`config.mk`:
```
export PLATFORM = ihp-sg13g2
export DESIGN_NAME = cmd_packet_decoder_flat
export DESIGN_NICKNAME = d
export VERILOG_FILES = /design/src/rtl/cmd_pkt_pkg.sv /design/src/rtl/cmd_packet_decoder_if.sv /design/src/rtl/cmd_timeout_timer.sv /design/src/rtl/cmd_packet_decoder.sv /design/src/flat_wrapper.sv
export SDC_FILE = /design/constraint.sdc
export NUM_CORES = 1
export LEC_CHECK = 0
export ABC_AREA = 1
export ABC_CLOCK_PERIOD_IN_PS = 3100
export CORE_UTILIZATION = 45
export CTS_BUF_LIST = sg13g2_buf_2
export CTS_CLUSTER_DIAMETER = 50
export DETAILED_ROUTE_END_ITERATION = 7
export DONT_BUFFER_PORTS = 1
export GPL_TIMING_DRIVEN = 0
export PLACE_DENSITY_LB_ADDON = 0.3
export SYNTH_ARGS = -nofsm -noshare
export SYNTH_HDL_FRONTEND = slang
export SYNTH_HIERARCHICAL = 1
export SYNTH_SLANG_ARGS = --single-unit
```
`constraint.sdc`:
```
create_clock -name clk -period 3.1 [get_ports clk]
set_clock_uncertainty 0.2 [all_clocks]
set_input_delay 0 -clock clk [delete_from_list [all_inputs] [get_ports clk]]
set_output_delay 0 -clock clk [all_outputs]
set_load 0.02 [all_outputs]
```
`src/rtl/cmd_pkt_pkg.sv`:
```
// Shared types and helpers for the robot command packet decoder.
// CMD_PKT_CHECKSUM_EN adds a trailing checksum word to every packet.
package cmd_pkt_pkg;

  typedef enum logic [1:0] {
    IDLE,
    PAYLOAD,
    CSUM
  } state_t;

`ifdef CMD_PKT_CHECKSUM_EN
  localparam int CSUM_WORDS = 1;
`else
  localparam int CSUM_WORDS = 0;
`endif

  localparam int NUM_MOTORS = 4;
  localparam int PKT_LEN = NUM_MOTORS + 2 + CSUM_WORDS;

  function automatic longint unsigned sync_word(int w);
    return (64'd1 << w) - 64'd1;
  endfunction

endpackage

```
`src/rtl/cmd_packet_decoder_if.sv`:
```
// Receive-side bus from the UART receiver: one word plus a strobe.
// master drives it (UART side), slave consumes it (decoder side).
interface cmd_packet_decoder_if #(
  parameter int DATA_W = 8
);

  logic [DATA_W-1:0] rx_data;
  logic              rx_valid;

  modport master (output rx_data, output rx_valid);
  modport slave  (input rx_data, input rx_valid);

endinterface

```
`src/rtl/cmd_timeout_timer.sv`:
```
// Reloadable saturating down-counter; expired holds until next reload.
// Reset behaves like a reload so the full window starts from reset.
module cmd_timeout_timer #(
  parameter int unsigned CYC = 1
) (
  input  logic clk,
  input  logic reset,
  input  logic reload,
  input  logic enable,
  output logic expired
);

  localparam int W = $clog2(CYC + 1);

  logic [W-1:0] cnt;

  always_ff @(posedge clk) begin
    if (reset || reload) begin
      cnt <= W'(CYC - 1);
    end else if (enable && cnt != '0) begin
      cnt <= cnt - 1'b1;
    end
  end

  assign expired = (cnt == '0);

endmodule

```
`src/rtl/cmd_packet_decoder.sv`:
```
// Robot command packet decoder: sync, motor words, aux, optional checksum.
// Optional checksum word enabled by CMD_PKT_CHECKSUM_EN.
module cmd_packet_decoder
  import cmd_pkt_pkg::*;
#(
  parameter int                NUM_MOTORS = 4,
  parameter int                DATA_W     = 8,
  parameter logic [DATA_W-1:0] SYNC_WORD  = DATA_W'(sync_word(DATA_W)),
  parameter int unsigned       GAP_CYC    = 50000,
  parameter int unsigned       WDOG_CYC   = 5000000
) (
  input  logic                         clk,
  input  logic                         reset,
  cmd_packet_decoder_if.slave          rx,
  output logic [NUM_MOTORS*DATA_W-1:0] motor,
  output logic [DATA_W-2:0]            kick,
  output logic                         dribbler,
  output logic                         charge_flag,
  output logic                         pkt_ok,
  output logic                         pkt_err,
  output logic                         failsafe
);

  localparam int IDX_W = $clog2(NUM_MOTORS + 2);
  localparam logic [IDX_W-1:0] AUX_IDX = IDX_W'(NUM_MOTORS);

  state_t                       state, state_nx;
  logic [IDX_W-1:0]             idx;
  logic [NUM_MOTORS*DATA_W-1:0] shadow;
  logic [DATA_W-1:0]            aux;
  logic store, commit, abort;
  logic gap_exp, wdog_exp, sync_hit;

  assign sync_hit = rx.rx_valid && (rx.rx_data == SYNC_WORD);

`ifdef CMD_PKT_CHECKSUM_EN
  logic [DATA_W-1:0] aux_q;
  logic [DATA_W-1:0] sum;
  assign aux = aux_q;
`else
  assign aux = rx.rx_data;
`endif

  always_ff @(posedge clk) begin
    if (reset) state <= IDLE;
    else       state <= state_nx;
  end

  always_comb begin
    state_nx = state;
    store    = 1'b0;
    commit   = 1'b0;
    abort    = 1'b0;
    unique case (state)
      IDLE: begin
        if (sync_hit) state_nx = PAYLOAD;
      end
      PAYLOAD: begin
        if (rx.rx_valid) begin
          store = 1'b1;
          if (idx == AUX_IDX) begin
`ifdef CMD_PKT_CHECKSUM_EN
            state_nx = CSUM;
`else
            commit   = 1'b1;
            state_nx = IDLE;
`endif
          end
        end else if (gap_exp) begin
          abort    = 1'b1;
          state_nx = IDLE;
        end
      end
`ifdef CMD_PKT_CHECKSUM_EN
      CSUM: begin
        if (rx.rx_valid) begin
          state_nx = IDLE;
          if (rx.rx_data == sum) commit = 1'b1;
          else                   abort  = 1'b1;
        end else if (gap_exp) begin
          abort    = 1'b1;
          state_nx = IDLE;
        end
      end
`endif
      default: state_nx = IDLE;
    endcase
  end

  always_ff @(posedge clk) begin
    if (reset) begin
      idx         <= '0;
      shadow      <= '0;
      motor       <= '0;
      kick        <= '0;
      dribbler    <= 1'b0;
      charge_flag <= 1'b0;
      pkt_ok      <= 1'b0;
      pkt_err     <= 1'b0;
      failsafe    <= 1'b0;
`ifdef CMD_PKT_CHECKSUM_EN
      aux_q       <= '0;
      sum         <= '0;
`endif
    end else begin
      pkt_ok  <= commit;
      pkt_err <= abort;
      if (state == IDLE && sync_hit) begin
        idx <= '0;
`ifdef CMD_PKT_CHECKSUM_EN
        sum <= '0;
`endif
      end else if (store) begin
        for (int i = 0; i < NUM_MOTORS; i++) begin
          if (idx == IDX_W'(i)) shadow[i*DATA_W +: DATA_W] <= rx.rx_data;
        end
        idx <= idx + 1'b1;
`ifdef CMD_PKT_CHECKSUM_EN
        if (idx == AUX_IDX) aux_q <= rx.rx_data;
        sum <= sum + rx.rx_data;
`endif
      end
      // A commit in the same cycle as watchdog expiry takes priority.
      if (commit) begin
        motor       <= shadow;
        kick        <= aux[DATA_W-2:0];
        dribbler    <= aux[DATA_W-1];
        charge_flag <= (aux[DATA_W-2:0] != '0);
        failsafe    <= 1'b0;
      end else if (wdog_exp) begin
        motor       <= '0;
        kick        <= '0;
        dribbler    <= 1'b0;
        charge_flag <= 1'b0;
        failsafe    <= 1'b1;
      end
    end
  end

  cmd_timeout_timer #(.CYC(GAP_CYC)) u_gap (
    .clk     (clk),
    .reset   (reset),
    .reload  (rx.rx_valid),
    .enable  (state != IDLE),
    .expired (gap_exp)
  );

  if (WDOG_CYC > 0) begin : g_wdog
    cmd_timeout_timer #(.CYC(WDOG_CYC)) u_wdog (
      .clk     (clk),
      .reset   (reset),
      .reload  (commit),
      .enable  (1'b1),
      .expired (wdog_exp)
    );
  end else begin : g_no_wdog
    assign wdog_exp = 1'b0;
  end

endmodule

```
`src/flat_wrapper.sv`:
```
// flat-port wrapper written by rule: the top's interface ports become plain ports
module cmd_packet_decoder_flat import cmd_pkt_pkg::*;
#(
  parameter int                NUM_MOTORS = 4,
  parameter int                DATA_W     = 8,
  parameter logic [DATA_W-1:0] SYNC_WORD  = DATA_W'(sync_word(DATA_W)),
  parameter int unsigned       GAP_CYC    = 50000,
  parameter int unsigned       WDOG_CYC   = 5000000
)
  (clk, reset, motor, kick, dribbler, charge_flag, pkt_ok, pkt_err, failsafe, rx_rx_data, rx_rx_valid);
  cmd_packet_decoder_if #(.DATA_W(DATA_W)) rx_i ();
  input  logic clk;
  input  logic reset;
  output logic [NUM_MOTORS*DATA_W-1:0] motor;
  output logic [DATA_W-2:0] kick;
  output logic dribbler;
  output logic charge_flag;
  output logic pkt_ok;
  output logic pkt_err;
  output logic failsafe;
  input wire logic [$bits(rx_i.rx_data)-1:0] rx_rx_data;
  input wire logic [$bits(rx_i.rx_valid)-1:0] rx_rx_valid;
  assign rx_i.rx_data = rx_rx_data;
  assign rx_i.rx_valid = rx_rx_valid;
  cmd_packet_decoder #(.NUM_MOTORS(NUM_MOTORS), .DATA_W(DATA_W), .SYNC_WORD(SYNC_WORD), .GAP_CYC(GAP_CYC), .WDOG_CYC(WDOG_CYC)) u_core (.clk(clk), .reset(reset), .rx(rx_i), .motor(motor), .kick(kick), .dribbler(dribbler), .charge_flag(charge_flag), .pkt_ok(pkt_ok), .pkt_err(pkt_err), .failsafe(failsafe));
endmodule
```
==> results, run 1 <==
- Setup total negative slack on the finished layout was measured at 0 ns.
- The average vias per placed instance is 5.45.
- The number of maximum-capacitance constraint violations is 0.
- The horizontal extent of the die is 189 um.
- TritonCTS built the clock tree.
- At the end of the flow the core is filled with cells to 54.2%.
- The min-delay analysis places its worst path in the category in -> reg.
- Global routing used 7.65% of the available tracks.
- For this design the ratio of total power to cell area is 227 nW/um^2.
- The top-area cell type share of the netlist area is 54.6%.
- For this run, the top clock speed supported by timing is 0.389 GHz.
- The final net count is 896.
- The standard-cell row count is 40.
- The netlist uses 25 different library cells.
- After detailed routing, the number of remaining DRC violations is 0.
- The maximum root-to-sink buffer count is 3.
- The post-route standard cell area excluding fillers is 12600 um^2.
- Once the clock tree was built, the setup fixing pass inserted 0 buffers.
- Compared with the post-synthesis result, the final layout area differs by 17.8%.
- The category of the critical setup timing path is reg -> reg.
- STA puts the critical path data required time at 3.19 ns.
- The tree built by TritonCTS fans out to 119 sinks.
- Setup repair after global routing left no endpoint under its margin.
- The most instantiated flip-flop cell in the synthesis netlist is sg13g2_dfrbpq_1.
- In the final layout, the share of cells above drive strength 1 is 15.4%.
- After detailed placement, the total cell area comes to 11700 um^2.
- The floorplan step defined a core boundary enclosing 23200 um^2.
- In the final routing, the length of wire on Metal2 measures 10.6 mm.
- The number of inserted diodes is 0.
- The number of antenna violations at the first check in global routing is 0.
- The sequential standard cell area is 5830 um^2.
- The final-report max-slew violation count is 0.
- By area the synthesized netlist is led by sg13g2_dfrbpq_1 (55%), sg13g2_nand2_1 (11%), sg13g2_o21ai_1 (5.9%).
- The flow ran to the end, but the final reports show violations.
- The number of standard cells after synthesis is 666.
- The sequential cell area fraction in the yosys report is 54.6%.
- The maximum number of pins on one net before global-route repair is 17.
- In this run the cell area of the synthesized design comes to 10700 um^2.
- The final setup violation count is 0.
- The initial standard-cell utilization of the core is 46.0%.
- The final reports fail on fanout limit.
- The leakage dissipation is 710 nW.
- The clock root buffer is sg13g2_buf_2.
- Gates resized during post-CTS repair numbered 0.
- The total length of routed Metal3 wires is 8.70 mm.
- Headroom to the max-slew limit came out at 84.9%.
- Counting the fill cells in the layout gives 1321.
- Synthesis inferred 119 register bits.
- The largest fanout of any net on the critical path is 8.
- The HPWL after detailed placement is 14.7 mm.
- Routability-driven placement finished with a final weighted congestion of 0.466.
- The max-fanout violation count is 1.
- The maximum ir drop on the vdd rail is 0.00587 V.
- The die covers 35700 um^2.
- The transition time of the tightest slew-check pin is 0.379 ns.
- The via count of the first global-routing pass was 5042.
- The minimum period implied by the final worst setup slack is 2.57 ns.
- The H-tree level count is 5.
- The commonest cells after synthesis are sg13g2_nand2_1 (157), sg13g2_dfrbpq_1 (119), sg13g2_o21ai_1 (70), sg13g2_a21oi_1 (55), sg13g2_inv_1 (52).
- Clock-pin slew was measured on the worst setup and hold paths at 0.05 ns.
- The final hold violation count is 0.
- After detailed routing, the average wire length per cell comes to 22.2 um.
- The floorplan die height is 189 um.
- In this run the tool buffered the top-level ports with 0 buffer cells.
- Wires add up to 19.8 mm.
- During tapcell insertion the tool placed 0 well taps.
- The post-route clock period utilization is 82.9%.
- The sum of Metal4 wire segment lengths after detailed routing is 543 um.
- Once detail routing completed, the nets flagged for antenna violations numbered 0.
- The pre-antenna-repair detailed-routing pass consisted of 4 iterations.
- The data arrival time of the worst path is 2.66 ns.
- The clock insertion delay at the later pin of the skew report is 0.43 ns.
- Buffers inserted during clock tree synthesis total 49.
- Summing all multi-input logic gate instances after layout gives 4130 um^2.
- The number of synthesis warnings is 6.
- The overall overflow remaining after global route is 0.
- For this block, the initial DRC count from the detailed router was 282.
- The first-pass GRT wire length is 31.8 mm.
- Among all cell types in the netlist, the one instantiated most often is sg13g2_nand2_1.
- The startpoint type of the worst setup path is a register.
- The vias after detailed routing is 4857.
- Dividing the synthesized area by the synthesized cell count gives 16.0 um^2.
- The number of I/O pins is 55.
- STA classifies the critical path endpoint as a register.
- Of all cell types, the one taking the most synthesized area is sg13g2_dfrbpq_1.
what timing repair did:
| item | 4_1_cts | 5_1_grt |
|---|---|---|
| setup endpoints to repair | 0 | 0 |
| hold endpoints to repair | 84 | 7 |
| hold buffers | 17 | 4 |
worst max-delay path: stages, from the launching register on:
cell	delay, ns
sg13g2_dfrbpq_1	0.21
sg13g2_nor2_2	0.12
sg13g2_nand2_2	0.10
sg13g2_nor3_2	0.11
sg13g2_nand3_1	0.26
sg13g2_nor3_2	0.14
sg13g2_nand3_1	0.18
sg13g2_nor3_2	0.16
sg13g2_nand3_1	0.11
sg13g2_buf_4	0.10
sg13g2_buf_1	0.17
sg13g2_nand2_2	0.16
sg13g2_buf_8	0.11
sg13g2_buf_1	0.15
sg13g2_nand2_1	0.08
sg13g2_a21oi_1	0.08
per-stage QoR:
step	hold WS, ns	std cells	worst slack [ns]	power (mW)
2_1_floorplan	-0.140	785	1.27	2.12
3_3_place_gp	-0.105	785	0.848	2.13
3_5_place_dp	-0.112	813	0.557	2.14
4_1_cts	0.00427	888	0.517	2.86
5_1_grt	0.00286	892	0.267	2.95
6_report	0.0454	892	0.530	2.85
path summary, 6_finish.rpt:
path | from | depth (start not counted) | end | slack, ns
hold / removal | rx_rx_data[6] | 3 | u_core/shadow[22] | 0.05
setup / recovery | u_core/g_wdog.u_wdog/cnt[0] | 15 | u_core/g_wdog.u_wdog/cnt[6] | 0.53
hold reg to reg | u_core/shadow[25] | 2 | u_core/motor[25] | 0.09
setup reg to reg | u_core/g_wdog.u_wdog/cnt[0] | 15 | u_core/g_wdog.u_wdog/cnt[6] | 0.53
per-layer routing:
layer | share of wire [%] | GRT usage, % | vias up
Metal5 | 0 | 0 | -
Metal4 | 2.7 | 0.137 | 0
Metal3 | 44 | 12.0 | 84
Metal2 | 53 | 19.2 | 2199
Metal1 | - | - | 2574
flip-flops by register name, summed over array words and instances (netlist names):
signal	flops
u_core/motor	32
u_core/shadow	32
u_core/g_wdog.u_wdog/cnt	23
u_core/u_gap/cnt	16
u_core/kick	7
u_core/idx	3
u_core/charge_flag	1
u_core/dribbler	1
u_core/failsafe	1
u_core/pkt_err	1
u_core/pkt_ok	1
u_core/state	1
logic make-up after synthesis:
logic type | share of synthesized area (%)
simple gates | 26.0
other cells | 0.204
compound gates | 10.6
flops | 54.6
xor+xnor | 2.04
buf+inv | 6.52
layout by cell type, fill, tap and decap left out, types with 4 or more instances in the layout:
cell type / netlist / final
sg13g2_buf_1: 11 / 39
sg13g2_buf_2: 8 / 57
sg13g2_nor2b_1: 4 / 4
sg13g2_nand2_1: 157 / 157
sg13g2_buf_4: 5 / 5
sg13g2_a21oi_1: 55 / 55
sg13g2_tiehi: 3 / 122
sg13g2_xnor2_1: 10 / 10
sg13g2_buf_8: 8 / 8
sg13g2_nor3_2: 9 / 9
sg13g2_xor2_1: 5 / 5
sg13g2_nor2_2: 7 / 7
sg13g2_nand3_1: 45 / 45
sg13g2_inv_1: 52 / 61
sg13g2_dlygate4sd3_1: 0 / 21
sg13g2_o21ai_1: 70 / 70
sg13g2_dfrbpq_1: 119 / 119
sg13g2_nand2_2: 49 / 49
sg13g2_nor3_1: 5 / 5
sg13g2_nor2_1: 27 / 27
sg13g2_nand2b_1: 6 / 6
layout make-up:
class                           count  area share [%]
Buffer                             32            3.29
Clock buffer                       49            3.53
Clock inverter                      9           0.389
Inverter                           52            2.25
Multi-Input combinational cell    460            32.8
Sequential cell                   119            46.3
Tie cell                          122            7.04
Timing Repair Buffer               49            4.34
power by group:
| part | internal [mW] | switching (mW) |
|---|---|---|
| clock | 0.318 | 0.399 |
| combinational | 0.0287 | 0.0633 |
| sequential | 2.04 | 0.00406 |
| total | 2.39 | 0.467 |
No activity file was read; power rests on OpenSTA's default activity.
==> run 2: changes to the inputs <==
- ABC_CLOCK_PERIOD_IN_PS: 3100 -> 2450
- clock period: 3.1 -> 2.45 ns (I/O delays scaled with it)
==> run 2 against run 1 <==
Effect of this change: the run still ends with fanout limit unresolved; sequential cell count did not move; maximum frequency rose by 15%; power rose by 27%; register-to-register slack got worse by 0.31 ns; clock power rose by 27%; sequential share of layout area fell by 0.27 points; setup slack got worse by 0.31 ns; non-clock buffer count rose by 9.
==> results, run 2 (synthesis results as in run 1) <==
- The category of the critical setup timing path is reg -> reg.
- The number of fill cells was 1311 (-0.76%).
- The total length of routed Metal3 wires came to 8.67 mm (-0.37%).
- The clock insertion delay at the later pin of the skew report was 0.43 ns (about the same).
- The clock input transition at the sequential cells of the worst setup and hold paths is 0.05 ns (about the same).
- The overall global routing resource usage is 7.66% (about the same).
- The startpoint type of the worst setup path is a register.
- The final net count is 905 (+1.0%).
- The most common library cell in the layout ignoring fill and taps is sg13g2_nand2_1.
- The area added between synthesis and finish is 18.5%.
- The number of maximum-capacitance constraint violations came to 0 (unchanged).
- The average vias per placed instance is 5.44 (-0.14%).
- The sequential group share of total power is 71.6% (about the same).
- The overall overflow remaining after global route is 0 (unchanged).
- The floorplan die height is 189 um (unchanged).
- The final weighted congestion of routability-driven global placement is 0.466 (unchanged).
- The setup slack at placement is -0.0928 ns (-0.650 ns).
- The cell count along the critical path was 13 (-2).
- The max-fanout violation count is 1 (unchanged).
- The die area came to 35700 um^2 (unchanged).
- The startpoint identified for the worst register-to-register timing path is u_core/g_wdog.u_wdog/cnt[0].
- The clock root buffer is sg13g2_buf_2.
- The number of nets with antenna violations after routing is 0 (unchanged).
- The cell that appears most often on the critical path is sg13g2_nor3_2.
- The minimum period implied by the final worst setup slack came to 2.23 ns (-0.342 ns).
- The post-layout total power is 3.61 mW (+27%).
- The H-tree level count is 5 (unchanged).
- The initial standard-cell utilization of the core was 46.0% (unchanged).
- The capture instance of the worst register-to-register path is u_core/charge_flag.
- The horizontal extent of the die is 189 um (unchanged).
- The total wire length after detailed routing is 19.9 mm (+0.37%).
- In this design, the largest share of critical-path delay is due to simple AND/OR/NAND/NOR gates.
- The setup slack of the critical path after layout is 0.222 ns (-0.308 ns).
- The final hold violation count is 0 (unchanged).
- The slowest stage of the critical path belongs to the cell sg13g2_dfrbpq_1.
- In the final layout, the registers with the most flip-flops are u_core/motor (32), u_core/shadow (32), u_core/g_wdog.u_wdog/cnt (23).
- The top achievable clock speed is 0.449 GHz (+15%).
- The number of I/O pins is 55 (unchanged).
- In this run the worst hold path is classified as in -> reg.
- The number of inserted diodes is 0 (unchanged).
- The final setup violation count is 0 (unchanged).
- The share of post-route cells with drive strength above 1 is 15.6% (+0.29 points).
- The CTS tree is built.
- The required time at the worst-slack endpoint came to 2.55 ns (-0.64 ns).
- Setup repair after global routing left no endpoint under its margin.
- The internal reg-to-reg setup slack came to 0.22 ns (-0.31 ns).
- The cell-internal power is 3.02 mW (+27%).
- The checks that failed: fanout limit.
- The vias after detailed routing is 4899 (+0.86%).
- The core region area is 23200 um^2 (unchanged).
- The DRC violations left is 0 (unchanged).
- The post-route clock period utilization is 90.9% (+8.0 points).
- The number of cells in the finished layout apart from fillers is 901 (+1.0%).
- The logic gate share of total power came to 3.3% (about the same).
- The maximum root-to-sink buffer count is 3 (unchanged).
- The leakage dissipation is 708 nW (-0.33%).
- The first-iteration detailed-routing DRC count is 292 (+3.5%).
- The number of cells after detailed placement is 813 (unchanged).
- The maximum number of pins on one net before global-route repair came to 17 (unchanged).
- The uppermost layer routed is Metal4.
- The number of well taps is 0 (unchanged).
- The data arrival time of the worst path came to 2.33 ns (-0.33 ns).
- The number of buffers added by the clock tree synthesis step is 49 (unchanged).
- The clock group share of total power is 25.2% (about the same).
- In the layout the commonest cells are sg13g2_nand2_1 (157), sg13g2_tiehi (122), sg13g2_dfrbpq_1 (119), sg13g2_o21ai_1 (70).
- The mean routed wirelength per cell is 22.1 um (-0.63%).
- In this run the worst setup path terminates at u_core/charge_flag.
- The final-report max-slew violation count is 0 (unchanged).
- The standard-cell row count is 40 (unchanged).
- The switching portion of total power is 16.4% (+0.038 points).
- The first-pass GRT wire length is 31.9 mm (about the same).
- The launching element of the worst setup path is u_core/g_wdog.u_wdog/cnt[0].
- Walking the worst path, the cells encountered are nor2_2 -> nand3_1 -> nor3_2 -> nand4_1 -> buf_2 -> nor3_2 -> nand3_1 -> nor3_2 -> inv_2 -> buf_1 -> buf_1 -> nand4_1 -> nand2_1.
- The peak per-stage delay on the critical path is 0.22 ns (-0.04 ns).
- The number of buffer and inverter instances along the worst setup path is 4 (unchanged).
- The switching power is 592 uW (+27%).
- The sum of Metal4 wire segment lengths after detailed routing came to 613 um (+13%).
- The power density over the cells was 285 nW/um^2 (+26%).
- The setup TNS is 0 ns (unchanged).
- The sum of routed wire segments on Metal2 is 10.6 mm (+0.34%).
- The number of optimization iterations in the first detailed-route pass is 4 (unchanged).
- The CTS sink count is 119 (unchanged).
- The transition time of the tightest slew-check pin is 0.389 ns (+0.0105 ns).
- The largest fanout of any net on the critical path is 8 (unchanged).
- The worst reg2reg path depth was 13 (-2).
- The flow ran to the end, but the final reports show violations.
- The total half-perimeter wirelength after legalization and detailed placement is 14.7 mm (unchanged).
- The maximum ir drop on the vdd rail is 0.00742 V (+26%).
- The kind of capture point of the worst setup path is a register.
- The via count of the first global-routing pass is 5054 (+0.24%).
- The number of antenna violations at the first check in global routing is 0 (unchanged).
- The total of buffers placed on input and output ports is 0 (unchanged).
- The headroom to the max-slew limit came to 84.5% (-0.42 points).
run 2: changes by cell type in the layout (fill, tap and decap cells not counted):
cell / delta
sg13g2_buf_2: +3
sg13g2_inv_2: +1
sg13g2_buf_1: +6
sg13g2_inv_1: -1
run 2: how the worst min path moves through the flow:
stage,from,to,slack (ns),cells past startpoint
floorplan,rx_rx_valid,u_core/pkt_err,-0.14,1
global placement,rx_rx_valid,u_core/pkt_err,-0.10,1
detailed placement,rx_rx_valid,u_core/pkt_err,-0.11,1
CTS,rx_rx_data[0],u_core/kick[0],0.004,3
global route,rx_rx_data[3],u_core/kick[3],0.003,3
finish,rx_rx_data[6],u_core/shadow[22],0.05,3
run 2: stage by stage:
stage / hold WS, ns / utilization, % / cell area [um^2]
CTS: 0.00427 / 53.9 / 12500
floorplan: -0.140 / - / 11500
global placement: -0.105 / 49.7 / 11500
finish: 0.0460 / 54.5 / 12700
global route: 0.00286 / 54.5 / 12700
detailed placement: -0.112 / 50.6 / 11700
run 2: worst register-to-register path, delay by kind of cell, from the launching register on:
family / cells / stage delay [ns]
simple gates: 9 / 1.14
buf+inv: 4 / 0.57
flops: 1 / 0.22
run 2: power groups by stage:
| stage | combinational (mW) | sequential (mW) | clock, mW |
|---|---|---|---|
| detailed placement | 0.0827 | 2.62 | 0 |
| finish | 0.118 | 2.59 | 0.909 |
| floorplan | 0.0625 | 2.62 | 0 |
| global placement | 0.0748 | 2.62 | 0 |
| CTS | 0.110 | 2.59 | 0.920 |
| global route | 0.133 | 2.58 | 1.02 |
run 2: layer usage:
layer   up-vias  track usage, %
Metal1     2587               -
Metal2     2210            19.2
Metal3      102            12.1
Metal4        0           0.137
Metal5        -               0
run 2: repair_timing:
action | CTS | global route
pin swaps | 1 | 5
hold buffers | 17 | 4
gates resized for setup | 0 | 3
endpoints found under the setup margin | 8 | 43
setup buffers | 1 | 8
hold endpoints to repair | 84 | 7
run 2: cell type report:
| class | instances | area, um^2 | area share (%) |
|---|---|---|---|
| Sequential cell | 119 | 5830 | 46.1 |
| Multi-Input combinational cell | 460 | 4130 | 32.7 |
| Tie cell | 122 | 885 | 7.00 |
| Timing Repair Buffer | 58 | 617 | 4.87 |
| Clock buffer | 49 | 445 | 3.51 |
| Buffer | 32 | 414 | 3.27 |
| Inverter | 52 | 285 | 2.25 |
| Clock inverter | 9 | 49.0 | 0.387 |
